File: config.mk
export PLATFORM = ihp-sg13g2
export DESIGN_NAME = load_arbiter
export DESIGN_NICKNAME = d
export VERILOG_FILES = /design/src/rtl/load_arbiter.sv
export SDC_FILE = /design/constraint.sdc
export NUM_CORES = 1
export LEC_CHECK = 0
export BUFFER_PORTS_ARGS = -buffer_cell sg13g2_buf_2
export CAP_MARGIN = 20
export CORE_AREA = 20 20 220 223
export DETAILED_ROUTE_END_ITERATION = 8
export DIE_AREA = 0 0 240 243
export PLACE_DENSITY = 0.7
export SKIP_LAST_GASP = 1
export SYNTH_ARGS = -nofsm -noshare
export SYNTH_HDL_FRONTEND = slang
export SYNTH_SLANG_ARGS = --single-unit
export TNS_END_PERCENT = 50
File: constraint.sdc
create_clock -name clk -period 3.3 [get_ports clk]
set_clock_uncertainty 0.1 [all_clocks]
set_input_delay 0.66 -clock clk [delete_from_list [all_inputs] [get_ports clk]]
set_output_delay 0.66 -clock clk [all_outputs]
set_load 0.02 [all_outputs]
File: src/rtl/load_arbiter.sv
// load_arbiter: round-robin owner selection for the shared tile loader.
// Captures the winner's address/length, issues one load command, steers
// tile strobes and completion back to the owner, and checks the tile count.
module load_arbiter #(
    parameter int NUM_REQ    = 3,
    parameter int TILE_WIDTH = 256
) (
    input  logic                  clk,
    input  logic                  rst_n,
    input  logic [NUM_REQ-1:0]    req,
    input  logic [24*NUM_REQ-1:0] req_addr,
    input  logic [20*NUM_REQ-1:0] req_len,
    output logic [NUM_REQ-1:0]    grant,
    output logic [NUM_REQ-1:0]    tile_valid,
    output logic [TILE_WIDTH-1:0] tile_data,
    output logic [NUM_REQ-1:0]    done,
    output logic                  len_err,
    output logic                  busy,
    output logic                  ld_valid_in,
    output logic [23:0]           ld_dram_addr,
    output logic [19:0]           ld_length,
    input  logic                  ld_tile_out,
    input  logic                  ld_valid_out,
    input  logic [TILE_WIDTH-1:0] ld_data_out
);

    localparam int NUM_BYTES = TILE_WIDTH / 8;
    localparam int SHIFT     = $clog2(NUM_BYTES);
    localparam int IW        = (NUM_REQ > 1) ? $clog2(NUM_REQ) : 1;

    typedef enum logic [1:0] {ARB, ISSUE, BUSY, RELEASE} state_t;

    state_t          state, state_next;
    logic [IW-1:0]   rr_ptr;
    logic [IW-1:0]   grant_idx;
    logic [15:0]     tile_cnt;
    logic [15:0]     exp_tiles;

    logic            pick_found;
    logic [IW-1:0]   pick_idx;
    logic [IW-1:0]   cand;
    logic [NUM_REQ-1:0] pick_onehot;
    logic [23:0]     sel_addr;
    logic [19:0]     sel_len;
    logic [20:0]     len_round;
    logic [15:0]     exp_next;

    assign tile_data = ld_data_out;

    // Cyclic search for the first requester at or after rr_ptr, plus its tile count.
    always_comb begin
        pick_found  = 1'b0;
        pick_idx    = '0;
        cand        = '0;
        pick_onehot = '0;
        sel_addr    = '0;
        sel_len     = '0;
        for (int unsigned i = 0; i < NUM_REQ; i++) begin
            cand = IW'((32'(rr_ptr) + i) % NUM_REQ);
            if (!pick_found && req[cand]) begin
                pick_found        = 1'b1;
                pick_idx          = cand;
                pick_onehot       = '0;
                pick_onehot[cand] = 1'b1;
            end
        end
        for (int unsigned j = 0; j < NUM_REQ; j++) begin
            if (pick_found && pick_idx == IW'(j)) begin
                sel_addr = req_addr[24*j +: 24];
                sel_len  = req_len[20*j +: 20];
            end
        end
        // 21-bit sum so a maximal length cannot wrap before the shift
        len_round = {1'b0, sel_len} + 21'(NUM_BYTES - 1);
        exp_next  = 16'(len_round >> SHIFT);
    end

    // State register.
    always_ff @(posedge clk or negedge rst_n) begin
        if (!rst_n) begin
            state <= ARB;
        end else begin
            state <= state_next;
        end
    end

    // Next-state decode and per-state outputs.
    always_comb begin
        state_next  = state;
        busy        = (state != ARB);
        ld_valid_in = 1'b0;
        tile_valid  = '0;
        done        = '0;
        len_err     = 1'b0;
        case (state)
            ARB: begin
                if (pick_found) begin
                    state_next = (sel_len == '0) ? RELEASE : ISSUE;
                end
            end
            ISSUE: begin
                ld_valid_in = 1'b1;
                state_next  = BUSY;
            end
            BUSY: begin
                tile_valid = grant & {NUM_REQ{ld_tile_out}};
                if (ld_valid_out) begin
                    state_next = RELEASE;
                end
            end
            RELEASE: begin
                done       = grant;
                len_err    = (tile_cnt != exp_tiles);
                state_next = ARB;
            end
            default: state_next = ARB;
        endcase
    end

    // Grant, captured command, tile accounting and round-robin pointer.
    always_ff @(posedge clk or negedge rst_n) begin
        if (!rst_n) begin
            grant        <= '0;
            grant_idx    <= '0;
            rr_ptr       <= '0;
            ld_dram_addr <= '0;
            ld_length    <= '0;
            tile_cnt     <= '0;
            exp_tiles    <= '0;
        end else begin
            case (state)
                ARB: begin
                    tile_cnt <= '0;
                    if (pick_found) begin
                        grant        <= pick_onehot;
                        grant_idx    <= pick_idx;
                        ld_dram_addr <= sel_addr;
                        ld_length    <= sel_len;
                        exp_tiles    <= exp_next;
                    end
                end
                BUSY: begin
                    if (ld_tile_out) begin
                        tile_cnt <= tile_cnt + 16'd1;
                    end
                end
                RELEASE: begin
                    grant  <= '0;
                    rr_ptr <= (grant_idx == IW'(NUM_REQ - 1)) ? '0 : grant_idx + 1'b1;
                end
                default: ;
            endcase
        end
    end

endmodule

Yosys cells after proc, flatten, opt, wreduce, memory -nomap -nowiden
Index checks and enable logic that the tools add are counted.

word-level totals
  logic and storage cells = 93
  output and inout port bits = 312
  bits in registers = 85
  input port bits = 395

operators by class
  magnitude comparators = 6
  divide/modulo/power cells = 3
  muxes and demuxes = 40
  equal/unequal tests = 10
  add/sub/neg operators = 5
  reductions and logical operators = 20
  bitwise gates (word level) = 1

operators by type and width
  operator                                                    number
  2-to-1 mux 24 bit                                           3
  remainder unit 32 x 2 -> 32 bit, second input constant      2
  2-to-1 mux 20 bit                                           3
  remainder unit 2 x 2 -> 32 bit, second input constant       1
  one-hot mux 16 bit (2 select lines)                         1
  adder 20 x 5 -> 21 bit, second input constant               1
  logical NOT 20 bit                                          1
  2-to-1 mux 3 bit                                            6
  adder 16 x 1 -> 16 bit, second input constant               1
  2-to-1 mux 16 bit                                           1
  inequality test 16 bit                                      1
  2-to-1 mux 2 bit                                            7
  2-to-1 mux 1 bit                                            11
  less-than comparator 2 x 3 -> 1 bit, second input constant  3
  equality test 2 bit, second input constant                  4
  logical AND 1 bit                                           8
  one-hot mux 2 bit (4 select lines)                          1
  AND reduction 2 bit                                         4
  binary-select mux 1 bit (select 2 bit)                      3
  demux 1 bit (select 2 bit)                                  3
  >= comparator 2 x 1 -> 1 bit, second input constant         3
  inequality test 2 bit, second input constant                3
  one-hot mux 3 bit (2 select lines)                          1
  nonzero test 2 bit                                          3
  other kinds (7)                                             10

Depth between registers and ports, before layout
Gate-level depths: netlist of the first run.

  word-level depth = 19
  depth in mapped cells = 13
  mapped depth without buffers = 8

Worst setup path before layout of the first run
Ideal clock, no wire load.

  path type = input port to flip-flop
  from = input port req[2]
  to = register exp_tiles[14]
  data required time = 3.080 ns
  library setup time = 0.120 ns
  buffers on the path = 3
  arrival time = 1.897 ns
  cell stages on the path = 11
  path slack = 1.183 ns
  cells stage by stage = nor2b_1 -> o21ai_1 -> buf_2 -> buf_2 -> a22oi_1 -> a22oi_1 -> nand4_1 -> buf_4 -> nor4_2 -> mux2_1 -> nand3_1

on the way
  cells in the longest elaborated chain, start to end = 15
  elaborated cells on any way between the ends = 27
  classes of those cells = 1 x add/sub; 2 x eq/ne; 15 x mux; 9 x reduce/logical

RTL lines
  item                                    RTL line  source
  start: declaration                      10        input logic [NUM_REQ-1:0] req,
  binary-select mux 1 bit (select 2 bit)  60        if (!pick_found && req[cand]) begin
  2-to-1 mux 1 bit (not written as such)  60
  2-to-1 mux 1 bit                        60
  logical NOT 1 bit                       60
  logical AND 1 bit                       60
  2-to-1 mux 1 bit                        60
  logical NOT 1 bit                       60
  logical AND 1 bit                       60
  2-to-1 mux 2 bit                        60
  logical NOT 2 bit                       68        if (pick_found && pick_idx == IW'(j)) begin
  logical AND 1 bit                       68
  2-to-1 mux 20 bit (3 in a row)          68
  adder 20 x 5 -> 21 bit                  74        len_round = {1'b0, sel_len} + 21'(NUM_BYTES - 1);
  end signal: assignment                  139       exp_tiles <= exp_next;
  end: declaration                        37        logic [15:0] exp_tiles;

Parallel ways exist; a longest one is shown, timed or not. The select of a mux whose other input is x is not followed.
A chain may end at the register's enable or synchronous reset.

Final worst setup path of the first run
  from = input port req[1]
  to = register exp_tiles[14]

The elaborated chain is that of the path after synthesis.

==> results by group, run 1 <==
Floorplan
  – Starting density of the core: 28.0%
  – Die X: 240 um
  – Row Count: 52
  – Die area: 58,300 sq um
  – Tapcells: 0
  – Die Y: 243 um
  – Io pins: 707
  – Core area: 39,200 sq um

Yosys
  – Synth top area share: 37.9%
  – Yosys reg bits: 85
  – Avg Cell Area, Syn: 13.1 sq um
  – Simple-Gate Fraction of Synth Area: 16.4%
  – Distinct cells, synth: 30
  – Largest family of logic cells by synthesized area: buffers and inverters
  – Largest cells by area after synthesis: dfrbpq_1 38%, buf_1 20%, a22oi_1 5.5%, nand2_1 5.1%, o21ai_1 4.0%
  – Predominant post-synthesis flop cell: dfrbpq_1
  – Post-synthesis mux area share: 3.14%
  – Most frequent cells after synthesis: 297 x buf_1, 85 x dfrbpq_1, 77 x nand2_1
  – Syn Nets: 1,235
  – Post-Synthesis Cell Area: 11,000 sq um
  – Post-synthesis xor/xnor area fraction: 3.70%
  – Dominant cell type by area after synthesis: dfrbpq_1
  – Ys Warns: 1
  – Register area share after synthesis: 37.9%
  – Compound-Gate Fraction of Synth Area: 16.3%
  – Most frequent cell after synthesis: buf_1
  – Syn Inst Count: 840

Detailed routing
  – Final antenna-violating net count: 0
  – TritonRoute pass-1 iters: 4
  – Initial DRC count: 273
  – Via Count: 5,518
  – Number of remaining DRC errors: 0
  – WL per Instance: 49.6 um
  – WL final: 40,100 um
  – Via density: 6.83

Critical path
  – CP required: 3.38 ns
  – CP endpoint kind: flip-flop
  – Worst setup path start: req[1]
  – Setup crit start kind: input port
  – RR Endpoint: exp_tiles[14]
  – Worst r2r path cells: 9
  – Worst r2r src: rr_ptr[1]
  – Crit path max fanout: 8
  – R2R Setup Slk: 0.76 ns
  – Critical Path Sink: exp_tiles[14]
  – Critical Path AT: 2.70 ns
  – WS Path Type: in -> reg

Final layout
  – Antenna cells: 0
  – Share of cells above drive strength 1: 26.7%
  – Area occupied by multi-input gates: 4340 sq um
  – Register Area: 4160 sq um
  – Layout Nets: 1,194
  – Synthesis-to-finish area growth: 5.84%
  – Filler cells: 2,659

CTS
  – H-tree Lvls: 4
  – CTS Hold Bufs: 0
  – Clock buffer depth: 2
  – Worst-skew pair later-pin latency: 0.30 ns
  – TritonCTS Buffers: 17
  – Setup Buffers After CTS: 0
  – CTS resizes: 0
  – Clk slew on worst S/H paths: 0.03 ns
  – Sink Count: 85
  – CTS tree: built
  – CTS root buffer: buf_8

Job
  – MaxCap Viol Count: 0

Place
  – Pre-CTS WS: 0.408 ns
  – Port Buf Inserts: 194
  – Placer Congestion: 0.601
  – Final HPWL DP: 34,800 um

Global routing
  – First-pass GRT wire length: 54,000 um
  – Vias in the first global route: 5,773
  – Initial antenna violation count: 0
  – Remaining global-route overflow: 0
  – Pin count of the biggest net entering global routing: 17
  – Gr usage total: 8.88%

STA
  – Final period demand of the worst path: 2.62 ns
  – Hold Violations, Final: 0
  – Setup TNS: 0 ns
  – Worst Tran Pin Value: 0.423 ns
  – RSZ-0062 raised after global routing: no
  – Max Slew Vio Count: 0
  – Fin crit share: 79.4%
  – Final setup viols: 0
  – Fmax: 0.382 GHz
  – Max-fanout violation count: 1
  – Final setup margin: 0.680 ns
  – Worst rel slew slack: 83.1%

Power and ir drop
  – Leakage: 1780 nW
  – PD cells: 411 nW/um^2
  – Max VDD drop: 0.00443 V

Hold path
  – Worst Hold Class: reg -> reg
  – Worst Hold Depth: 2

Outcome
  – Failing checks: fanout limit
  – Status: finished with violations
kinds of logic (layout without fill, tap and decap cells):
family / count (synthesis) / after routing
buffers and inverters: 337 / 305
and+or+nand+nor: 202 / 202
DFF: 85 / 85
muxes: 19 / 19
AOI/OAI and AO/OA: 169 / 169
xor gates and xnor gates: 28 / 28
final cells by class:
type	count	share of cell area (%)
Multi-Input combinational cell	418	37.3
Sequential cell	85	35.8
Timing Repair Buffer	255	19.0
Clock buffer	17	6.44
Inverter	22	1.03
Clock inverter	11	0.514
sequential cells by signal, summed over array words and instances (netlist names):
| signal | flops |
|---|---|
| ld_dram_addr | 24 |
| rr_ptr | 2 |
| state | 2 |
| exp_tiles | 16 |
| grant_idx | 2 |
| ld_length | 20 |
| tile_cnt | 16 |
| grant | 3 |
power breakdown:
group | internal (mW) | switching [mW] | total, mW
Combinational | 0.633 | 0.943 | 1.58
Sequential | 1.94 | 0.181 | 2.12
Clock | 0.735 | 0.349 | 1.09
Total | 3.31 | 1.47 | 4.78
layer usage:
metal	vias up	global-route usage, %	wire, um
Metal5	-	0.483	657
Metal4	19	2.16	2660
Metal3	240	15.1	19000
Metal2	2701	18.3	17800
Metal1	2558	-	-
critical path: stages:
cell and delay [ns]:
buf_2 0.09, a221oi_1 0.38, buf_1 0.24, a22oi_1 0.12
a22oi_1 0.21, nand4_1 0.41, nor4_2 0.32, mux2_1 0.22
nand3_1 0.04
metrics by stage:
stage / power (mW) / hold slack, ns / utilization [%] / area, sq um / instances
floorplan: 3.27 / 0.170 / - / 11000 / 840
global placement: 3.68 / 0.179 / 27.6 / 10800 / 780
detailed placement: 3.71 / 0.185 / 27.6 / 10800 / 780
CTS: 4.82 / 0.187 / 29.7 / 11600 / 808
global route: 5.04 / 0.192 / 29.7 / 11600 / 808
finish: 4.78 / 0.183 / 29.7 / 11600 / 808
layout by cell type (no fill, tap or decap), types with 7 or more instances in the layout:
| cell type | netlist | routed |
|---|---|---|
| nor3_1 | 16 | 16 |
| nor2_1 | 18 | 18 |
| and3_1 | 14 | 14 |
| inv_1 | 22 | 33 |
| nand2_1 | 77 | 77 |
| a21o_1 | 31 | 31 |
| a21oi_1 | 26 | 26 |
| xnor2_1 | 24 | 24 |
| buf_16 | 0 | 16 |
| o21ai_1 | 48 | 48 |
| buf_2 | 13 | 196 |
| buf_1 | 297 | 59 |
| dfrbpq_1 | 85 | 85 |
| a221oi_1 | 7 | 7 |
| nand2b_1 | 10 | 10 |
| and2_1 | 22 | 22 |
| nand3_1 | 15 | 15 |
| a22oi_1 | 56 | 56 |
| nand4_1 | 8 | 8 |
| mux2_1 | 19 | 19 |
worst min path at each step:
stage	start	to	slack, ns
floorplan	exp_tiles[1]	exp_tiles[1]	0.17
detailed placement	ld_length[16]	ld_length[16]	0.18
CTS	ld_length[16]	ld_length[16]	0.19
global placement	ld_length[5]	ld_length[5]	0.18
global route	grant_idx[0]	rr_ptr[0]	0.19
finish	ld_length[5]	ld_length[5]	0.18
(Power assumes the default switching activity.)
==> run 2: changes to the inputs <==
--- a/config.mk
+++ b/config.mk
@@ -5,12 +5,13 @@
 export SDC_FILE = /design/constraint.sdc
 export NUM_CORES = 1
 export LEC_CHECK = 0
+export ABC_AREA = 1
 export BUFFER_PORTS_ARGS = -buffer_cell sg13g2_buf_2
 export CAP_MARGIN = 20
-export CORE_AREA = 20 20 220 223
+export CORE_AREA = 20 20 224 227
 export DETAILED_ROUTE_END_ITERATION = 8
-export DIE_AREA = 0 0 240 243
-export PLACE_DENSITY = 0.7
+export DIE_AREA = 0 0 244 247
+export PLACE_DENSITY = 0.69
 export SKIP_LAST_GASP = 1
 export SYNTH_ARGS = -nofsm -noshare
 export SYNTH_HDL_FRONTEND = slang
==> constraint.sdc (replaced) <==
create_clock -name clk -period 2.2 [get_ports clk]
set_clock_uncertainty 0.1 [all_clocks]
set_input_delay 0.44 -clock clk [delete_from_list [all_inputs] [get_ports clk]]
set_output_delay 0.44 -clock clk [all_outputs]
set_load 0.02 [all_outputs]
==> results by group, run 2 <==
Final layout
  – Synthesis-to-finish area growth: 18.7%
  – Commonest non-fill, non-tap cell in the layout: buf_2
  – Register Area: 4170 sq um (about the same)
  – Share of cells above drive strength 1: 28.8% (+2.0 points)
  – Fin cells: 946 (+17%)
  – Filler cells: 2,839 (+6.8%)
  – Area occupied by multi-input gates: 3730 sq um (-14%)
  – Layout Nets: 1,332 (+12%)
  – Antenna cells: 0 (unchanged)
  – Reg with most FFs: ld_dram_addr
  – Layout Utilization: 29.7% (+0.036 points)
  – Top flop regs: ld_dram_addr (24), ld_length (20)
  – Max reg flops: 24 (unchanged)
  – Most frequent cells in the layout: 208 x buf_2, 143 x buf_1, 98 x inv_1

Place
  – Placed Cells: 885 (+13%)
  – Pre-CTS WS: -0.454 ns (-0.862 ns)
  – Port Buf Inserts: 194 (unchanged)
  – Final HPWL DP: 39,400 um (+13%)
  – Placer Congestion: 0.665 (+11%)

Yosys
  – Yosys reg bits: 85 (unchanged)
  – Ys Warns: 1 (unchanged)
  – Syn Inst Count: 844 (+0.48%)
  – Avg Cell Area, Syn: 12.3 sq um (-5.9%)
  – Post-Synthesis Cell Area: 10,400 sq um (-5.5%)
  – Post-synthesis xor/xnor area fraction: 1.68% (-2.0 points)
  – Synth top area share: 40.1% (+2.2 points)
  – Syn Nets: 1,239 (+0.32%)
  – Largest family of logic cells by synthesized area: buffers and inverters
  – Most frequent cell after synthesis: buf_1
  – Largest cells by area after synthesis: dfrbpq_1 40%, buf_1 20%, nand2_1 4.7%, nor2_1 4.7%, inv_1 4.7%
  – Compound-Gate Fraction of Synth Area: 14.3% (-2.0 points)
  – Distinct cells, synth: 29 (-3.3%)
  – Post-synthesis mux area share: 0.698% (-2.4 points)
  – Most frequent cells after synthesis: 280 x buf_1, 90 x inv_1, 85 x dfrbpq_1
  – Register area share after synthesis: 40.1% (+2.2 points)
  – Predominant post-synthesis flop cell: dfrbpq_1
  – Simple-Gate Fraction of Synth Area: 18.2% (+1.9 points)
  – Dominant cell type by area after synthesis: dfrbpq_1

CTS
  – H-tree Lvls: 4 (unchanged)
  – Clock buffer depth: 2 (unchanged)
  – TritonCTS Buffers: 17 (unchanged)
  – Sink Count: 85 (unchanged)
  – CTS tree: built
  – CTS root buffer: buf_8
  – Clk slew on worst S/H paths: 0.03 ns (about the same)
  – Worst-skew pair later-pin latency: 0.31 ns (about the same)

Hold path
  – Min-Delay Endpoint: ld_length[7]
  – Worst Hold Class: reg -> reg
  – Worst Hold Depth: 2 (unchanged)
  – Hold path startpoint: ld_length[7]

Detailed routing
  – Final antenna-violating net count: 0 (unchanged)
  – Number of remaining DRC errors: 0 (unchanged)
  – Via density: 6.19 (-9.3%)
  – Via Count: 5,858 (+6.2%)
  – Initial DRC count: 381 (+40%)
  – WL per Instance: 47.9 um (-3.4%)
  – TritonRoute pass-1 iters: 4 (unchanged)
  – WL final: 45,400 um (+13%)

Critical path
  – RR Endpoint: exp_tiles[14]
  – Worst r2r path cells: 23 (+14)
  – CP endpoint kind: flip-flop
  – Crit path max fanout: 8 (unchanged)
  – Buffers plus inverters on the worst setup path: 4 (+2)
  – Worst setup path start: rr_ptr[0]
  – R2R Setup Slk: -0.21 ns (-0.97 ns)
  – Worst path max stage delay: 0.21 ns (-0.20 ns)
  – Levels on crit path: 23 (+14)
  – Crit-path slowest cell: dfrbpq_2
  – Worst r2r src: rr_ptr[0]
  – Crit path cell chain: inv_2 -> nand2_2 -> nor2b_1 -> nor2_1 -> nand2_2 -> nand2_2 -> nand2_2 -> nor2_2 -> buf_2 -> buf_8 -> buf_1 -> nand3_1 -> nand2_1 -> nor2_1 -> nand3_1 -> nand4_1 -> nor3_2 -> nand3_1 -> nor3_2 -> nand3_1 -> nand2_1 -> nand2_1 -> nand2_1
  – CP delay by family, top: simple AND/OR/NAND/NOR gates
  – Setup crit start kind: flip-flop
  – CP required: 2.28 ns (-1.10 ns)
  – Critical Path AT: 2.49 ns (-0.21 ns)
  – WS Path Type: reg -> reg

Floorplan
  – Die area: 60,300 sq um (+3.3%)
  – Die X: 244 um (+1.7%)
  – Starting density of the core: 25.0% (-3.0 points)
  – Row Count: 54 (+3.8%)
  – Core area: 41,500 sq um (+5.8%)
  – Io pins: 707 (unchanged)
  – Tapcells: 0 (unchanged)
  – Die Y: 247 um (+1.6%)

Global routing
  – First-pass GRT wire length: 59,700 um (+11%)
  – Gr usage total: 9.71% (+0.83 points)
  – GR Util Metal2: 19.0% (+0.73 points)
  – Initial antenna violation count: 0 (unchanged)
  – Remaining global-route overflow: 0 (unchanged)
  – Metal4 Usage GRT: 2.11% (-0.050 points)
  – Vias in the first global route: 6,167 (+6.8%)
  – GR Util Metal3: 17.2% (+2.1 points)
  – GRT Max-Usage Layer: Metal2
  – Pin count of the biggest net entering global routing: 17 (unchanged)

Job
  – MaxCap Viol Count: 0 (unchanged)

Power and ir drop
  – PD cells: 732 nW/um^2 (+78%)
  – Max VDD drop: 0.0101 V (+130%)
  – Leakage: 1890 nW (+5.9%)
  – Pwr Total: 9.03 mW (+89%)

Outcome
  – Status: finished with violations
  – Failing checks: fanout limit, setup timing

STA
  – Fmax: 0.415 GHz
  – Max-fanout violation count: 1 (unchanged)
  – Final setup margin: -0.211 ns (-0.890 ns)
  – Fin crit share: 110%
  – RSZ-0062 raised after global routing: yes
  – Worst rel slew slack: 86.0% (+2.9 points)
  – Worst Tran Pin Value: 0.351 ns (-0.0721 ns)
  – Final period demand of the worst path: 2.41 ns
  – Final setup viols: 15 (+15)
  – Max Slew Vio Count: 0 (unchanged)
  – Hold Violations, Final: 0 (unchanged)
run 2: layout make-up:
| cell class | count | area share [%] |
|---|---|---|
| repair buffers | 358 | 25.2 |
| clock inverters | 11 | 0.485 |
| clock buffers | 17 | 6.08 |
| flip-flops and latches | 85 | 33.8 |
| multi-input cells | 382 | 30.2 |
| inverters | 93 | 4.19 |
run 2: metrics by stage:
| stage | setup TNS (ns) | hold slack (ns) | instance area (sq um) |
|---|---|---|---|
| 2_1_floorplan | -0.0989 | 0.172 | 10400 |
| 3_3_place_gp | -4.17 | 0.176 | 11200 |
| 5_1_grt | -6.04 | 0.166 | 12300 |
| 4_1_cts | -1.45 | 0.191 | 12200 |
| 3_5_place_dp | -6.17 | 0.186 | 11200 |
| 6_report | -2.28 | 0.189 | 12300 |
run 2: worst min-delay path, delay by kind of cell, from the launching register on:
| family | cells | cell delay (ns) |
|---|---|---|
| compound gates | 1 | 0.05 |
| flops | 1 | 0.18 |
| buf+inv | 1 | 0.03 |
run 2: worst max-delay path by stage:
stage	to	slack, ns
after floorplan	exp_tiles[14]	-0.05
after global placement	exp_tiles[14]	-0.35
after detailed placement	exp_tiles[14]	-0.45
after CTS	exp_tiles[14]	-0.18
after global routing	exp_tiles[14]	-0.39
final	exp_tiles[14]	-0.21
run 2: where the power goes:
| part | internal (mW) | switching [mW] |
|---|---|---|
| clock network | 1.10 | 0.545 |
| registers | 3.01 | 0.238 |
| logic | 1.66 | 2.47 |
| total | 5.77 | 3.26 |
run 2: what timing repair did:
| action | in CTS | in global routing |
|---|---|---|
| endpoints found under the setup margin | 11 | 28 |
| hold buffers | 0 | 0 |
| gates cloned | 0 | 0 |
| resized for setup | 11 | 18 |
| pin swaps | 18 | 20 |
| setup buffers | 28 | 7 |
run 2: routing by layer:
metal   share of wire, %  wire length, um  vias to the layer above
Metal5               2.0              912                        -
Metal4               6.7             3030                       12
Metal3                49            22100                      246
Metal2                43            19300                     2854
Metal1                 -                -                     2746
run 2: logic make-up (layout without fill, tap and decap cells):
| kind of cell | count (synthesis) | after routing |
|---|---|---|
| flops | 85 | 85 |
| simple gates | 229 | 229 |
| buf+inv | 377 | 479 |
| xor+xnor | 12 | 12 |
| mux | 4 | 4 |
| compound gates | 137 | 137 |
==> run 3: changes to the inputs <==
--- a/config.mk
+++ b/config.mk
@@ -11,7 +11,7 @@
 export CORE_AREA = 20 20 224 227
 export DETAILED_ROUTE_END_ITERATION = 8
 export DIE_AREA = 0 0 244 247
-export PLACE_DENSITY = 0.69
+export PLACE_DENSITY = 0.61
 export SKIP_LAST_GASP = 1
 export SYNTH_ARGS = -nofsm -noshare
 export SYNTH_HDL_FRONTEND = slang
==> results by group, run 3 (synthesis results as in run 2) <==
Outcome
  – Status: finished with violations
  – Failing checks: fanout limit, setup timing

Hold path
  – Worst Hold Class: reg -> reg

Floorplan
  – Row Count: 54 (unchanged)
  – Die area: 60,300 sq um (unchanged)
  – Starting density of the core: 25.0% (unchanged)
  – Io pins: 707 (unchanged)
  – Die Y: 247 um (unchanged)
  – Die X: 244 um (unchanged)
  – Core area: 41,500 sq um (unchanged)
  – Tapcells: 0 (unchanged)

Critical path
  – Setup crit start kind: flip-flop
  – WS Path Type: reg -> reg
  – Crit-path slowest cell: dfrbpq_2
  – Worst path max stage delay: 0.20 ns (about the same)
  – Crit path cell chain: xnor2_1 -> buf_1 -> nand2_2 -> nand3_1 -> nor3_2 -> nor2_2 -> buf_1 -> buf_1 -> inv_1 -> buf_8 -> a21oi_1 -> nand2_1 -> nor2_1 -> nand3_1 -> nand4_1 -> nor3_2 -> nand3_1 -> buf_1 -> nor3_2 -> nand3_1 -> nand2_1 -> nand2_1 -> nand2_1
  – Buffers plus inverters on the worst setup path: 6 (+2)
  – Crit path max fanout: 4 (-4)
  – CP required: 2.29 ns (about the same)
  – CP endpoint kind: flip-flop
  – Critical Path AT: 2.39 ns (-0.10 ns)
  – CP delay by family, top: simple AND/OR/NAND/NOR gates

Final layout
  – Synthesis-to-finish area growth: 19.0%
  – Register Area: 4170 sq um (unchanged)
  – Reg with most FFs: ld_dram_addr
  – Filler cells: 2,867 (+0.99%)
  – Top flop regs: ld_dram_addr (24), ld_length (20)
  – Area occupied by multi-input gates: 3730 sq um (unchanged)
  – Commonest non-fill, non-tap cell in the layout: buf_2
  – Layout Nets: 1,329 (-0.23%)
  – Max reg flops: 24 (unchanged)
  – Most frequent cells in the layout: 209 x buf_2, 135 x buf_1, 96 x inv_1
  – Antenna cells: 0 (unchanged)
  – Share of cells above drive strength 1: 29.7% (+0.94 points)

STA
  – Max Slew Vio Count: 0 (unchanged)
  – Hold Violations, Final: 0 (unchanged)
  – Final setup viols: 11 (-4)
  – Max-fanout violation count: 1 (unchanged)
  – Fin crit share: 105% (-5.1 points)
  – RSZ-0062 raised after global routing: yes
  – Worst rel slew slack: 87.5% (+1.5 points)
  – Fmax: 0.435 GHz (+4.8%)
  – Fin Hold WS: 0.186 ns (-0.00250 ns)
  – Final setup margin: -0.0994 ns (+0.111 ns)
  – Worst Tran Pin Value: 0.313 ns (-0.0377 ns)
  – Final period demand of the worst path: 2.30 ns (-0.111 ns)

Global routing
  – Initial antenna violation count: 0 (unchanged)
  – Remaining global-route overflow: 0 (unchanged)
  – First-pass GRT wire length: 57,600 um (-3.6%)
  – Gr usage total: 9.33% (-0.38 points)
  – Vias in the first global route: 6,038 (-2.1%)
  – Pin count of the biggest net entering global routing: 17 (unchanged)

Place
  – Port Buf Inserts: 194 (unchanged)
  – Pre-CTS WS: -0.386 ns (+0.0678 ns)
  – Final HPWL DP: 37,500 um (-4.7%)
  – Placer Congestion: 0.660 (-0.84%)

Power and ir drop
  – Leakage: 1890 nW (-0.14%)
  – Max VDD drop: 0.00791 V (-21%)
  – Pwr Total: 9.08 mW (+0.53%)
  – PD cells: 734 nW/um^2 (+0.26%)

Detailed routing
  – Final antenna-violating net count: 0 (unchanged)
  – Via density: 5.97 (-3.6%)
  – WL final: 43,300 um (-4.6%)
  – Via Count: 5,629 (-3.9%)
  – Number of remaining DRC errors: 0 (unchanged)
  – WL per Instance: 45.9 um (-4.3%)
  – TritonRoute pass-1 iters: 4 (unchanged)
  – Initial DRC count: 232 (-39%)

CTS
  – Sink Count: 85 (unchanged)
  – CTS Hold Bufs: 0 (unchanged)
  – Worst-skew pair later-pin latency: 0.30 ns (about the same)
  – Clock buffer depth: 2 (unchanged)
  – CTS tree: built
  – Clk slew on worst S/H paths: 0.03 ns (about the same)
  – TritonCTS Buffers: 17 (unchanged)
  – H-tree Lvls: 4 (unchanged)
  – CTS root buffer: buf_8

Job
  – MaxCap Viol Count: 0 (unchanged)
[run 3: path summary, 6_finish.rpt]
| path | from | endpoint | slack [ns] | depth (start not counted) |
|---|---|---|---|---|
| setup / recovery | rr_ptr[1] | exp_tiles[14] | -0.1 | 23 |
| hold / removal | ld_length[9] | ld_length[9] | 0.19 | 2 |
| setup reg to reg | rr_ptr[1] | exp_tiles[14] | -0.1 | 23 |
| hold reg to reg | ld_length[9] | ld_length[9] | 0.19 | 2 |
| max in group asynchronous | rst_n | exp_tiles[0] | 1.21 | 3 |
| min in group asynchronous | rst_n | tile_cnt[13] | 0.42 | 2 |
[run 3: timing repair]
action,CTS,global route
pin swaps,21,27
setup endpoints to repair,11,25
endpoints found under the hold margin,0,0
resized for setup,28,16
setup buffers,34,12
[run 3: per-layer routing]
metal | global-route usage [%] | wire length, um
Metal2 | 18.6 | 19200
Metal4 | 2.03 | 2520
Metal3 | 16.4 | 20900
Metal5 | 0.513 | 644
[run 3: through the flow]
step / TNS, ns / area (sq um) / cells / util [%]
finish: -0.544 / 12400 / 943 / 29.8
global route: -5.10 / 12400 / 943 / 29.8
CTS: -0.612 / 12300 / 940 / 29.6
detailed placement: -5.04 / 11100 / 880 / 26.7
global placement: -3.74 / 11100 / 880 / 26.7
floorplan: -0.0989 / 10400 / 844 / -
[run 3: layout make-up]
cell class                 count  share of cell area [%]
timing repair buffer         355                    25.3
clock inverter                11                   0.484
inverter                      93                    4.30
multi-input combinational    382                    30.1
clock buffer                  17                    6.06
sequential                    85                    33.7
[run 3: report_power, final]
part           internal (mW)  switching, mW
Clock                   1.10          0.560
Combinational           1.75           2.43
Sequential              3.01          0.228
[run 3: worst min-delay path, cell delays in order (launching register included)]
cell,delay (ns)
dfrbpq_1,0.17
inv_1,0.03
a21oi_1,0.05
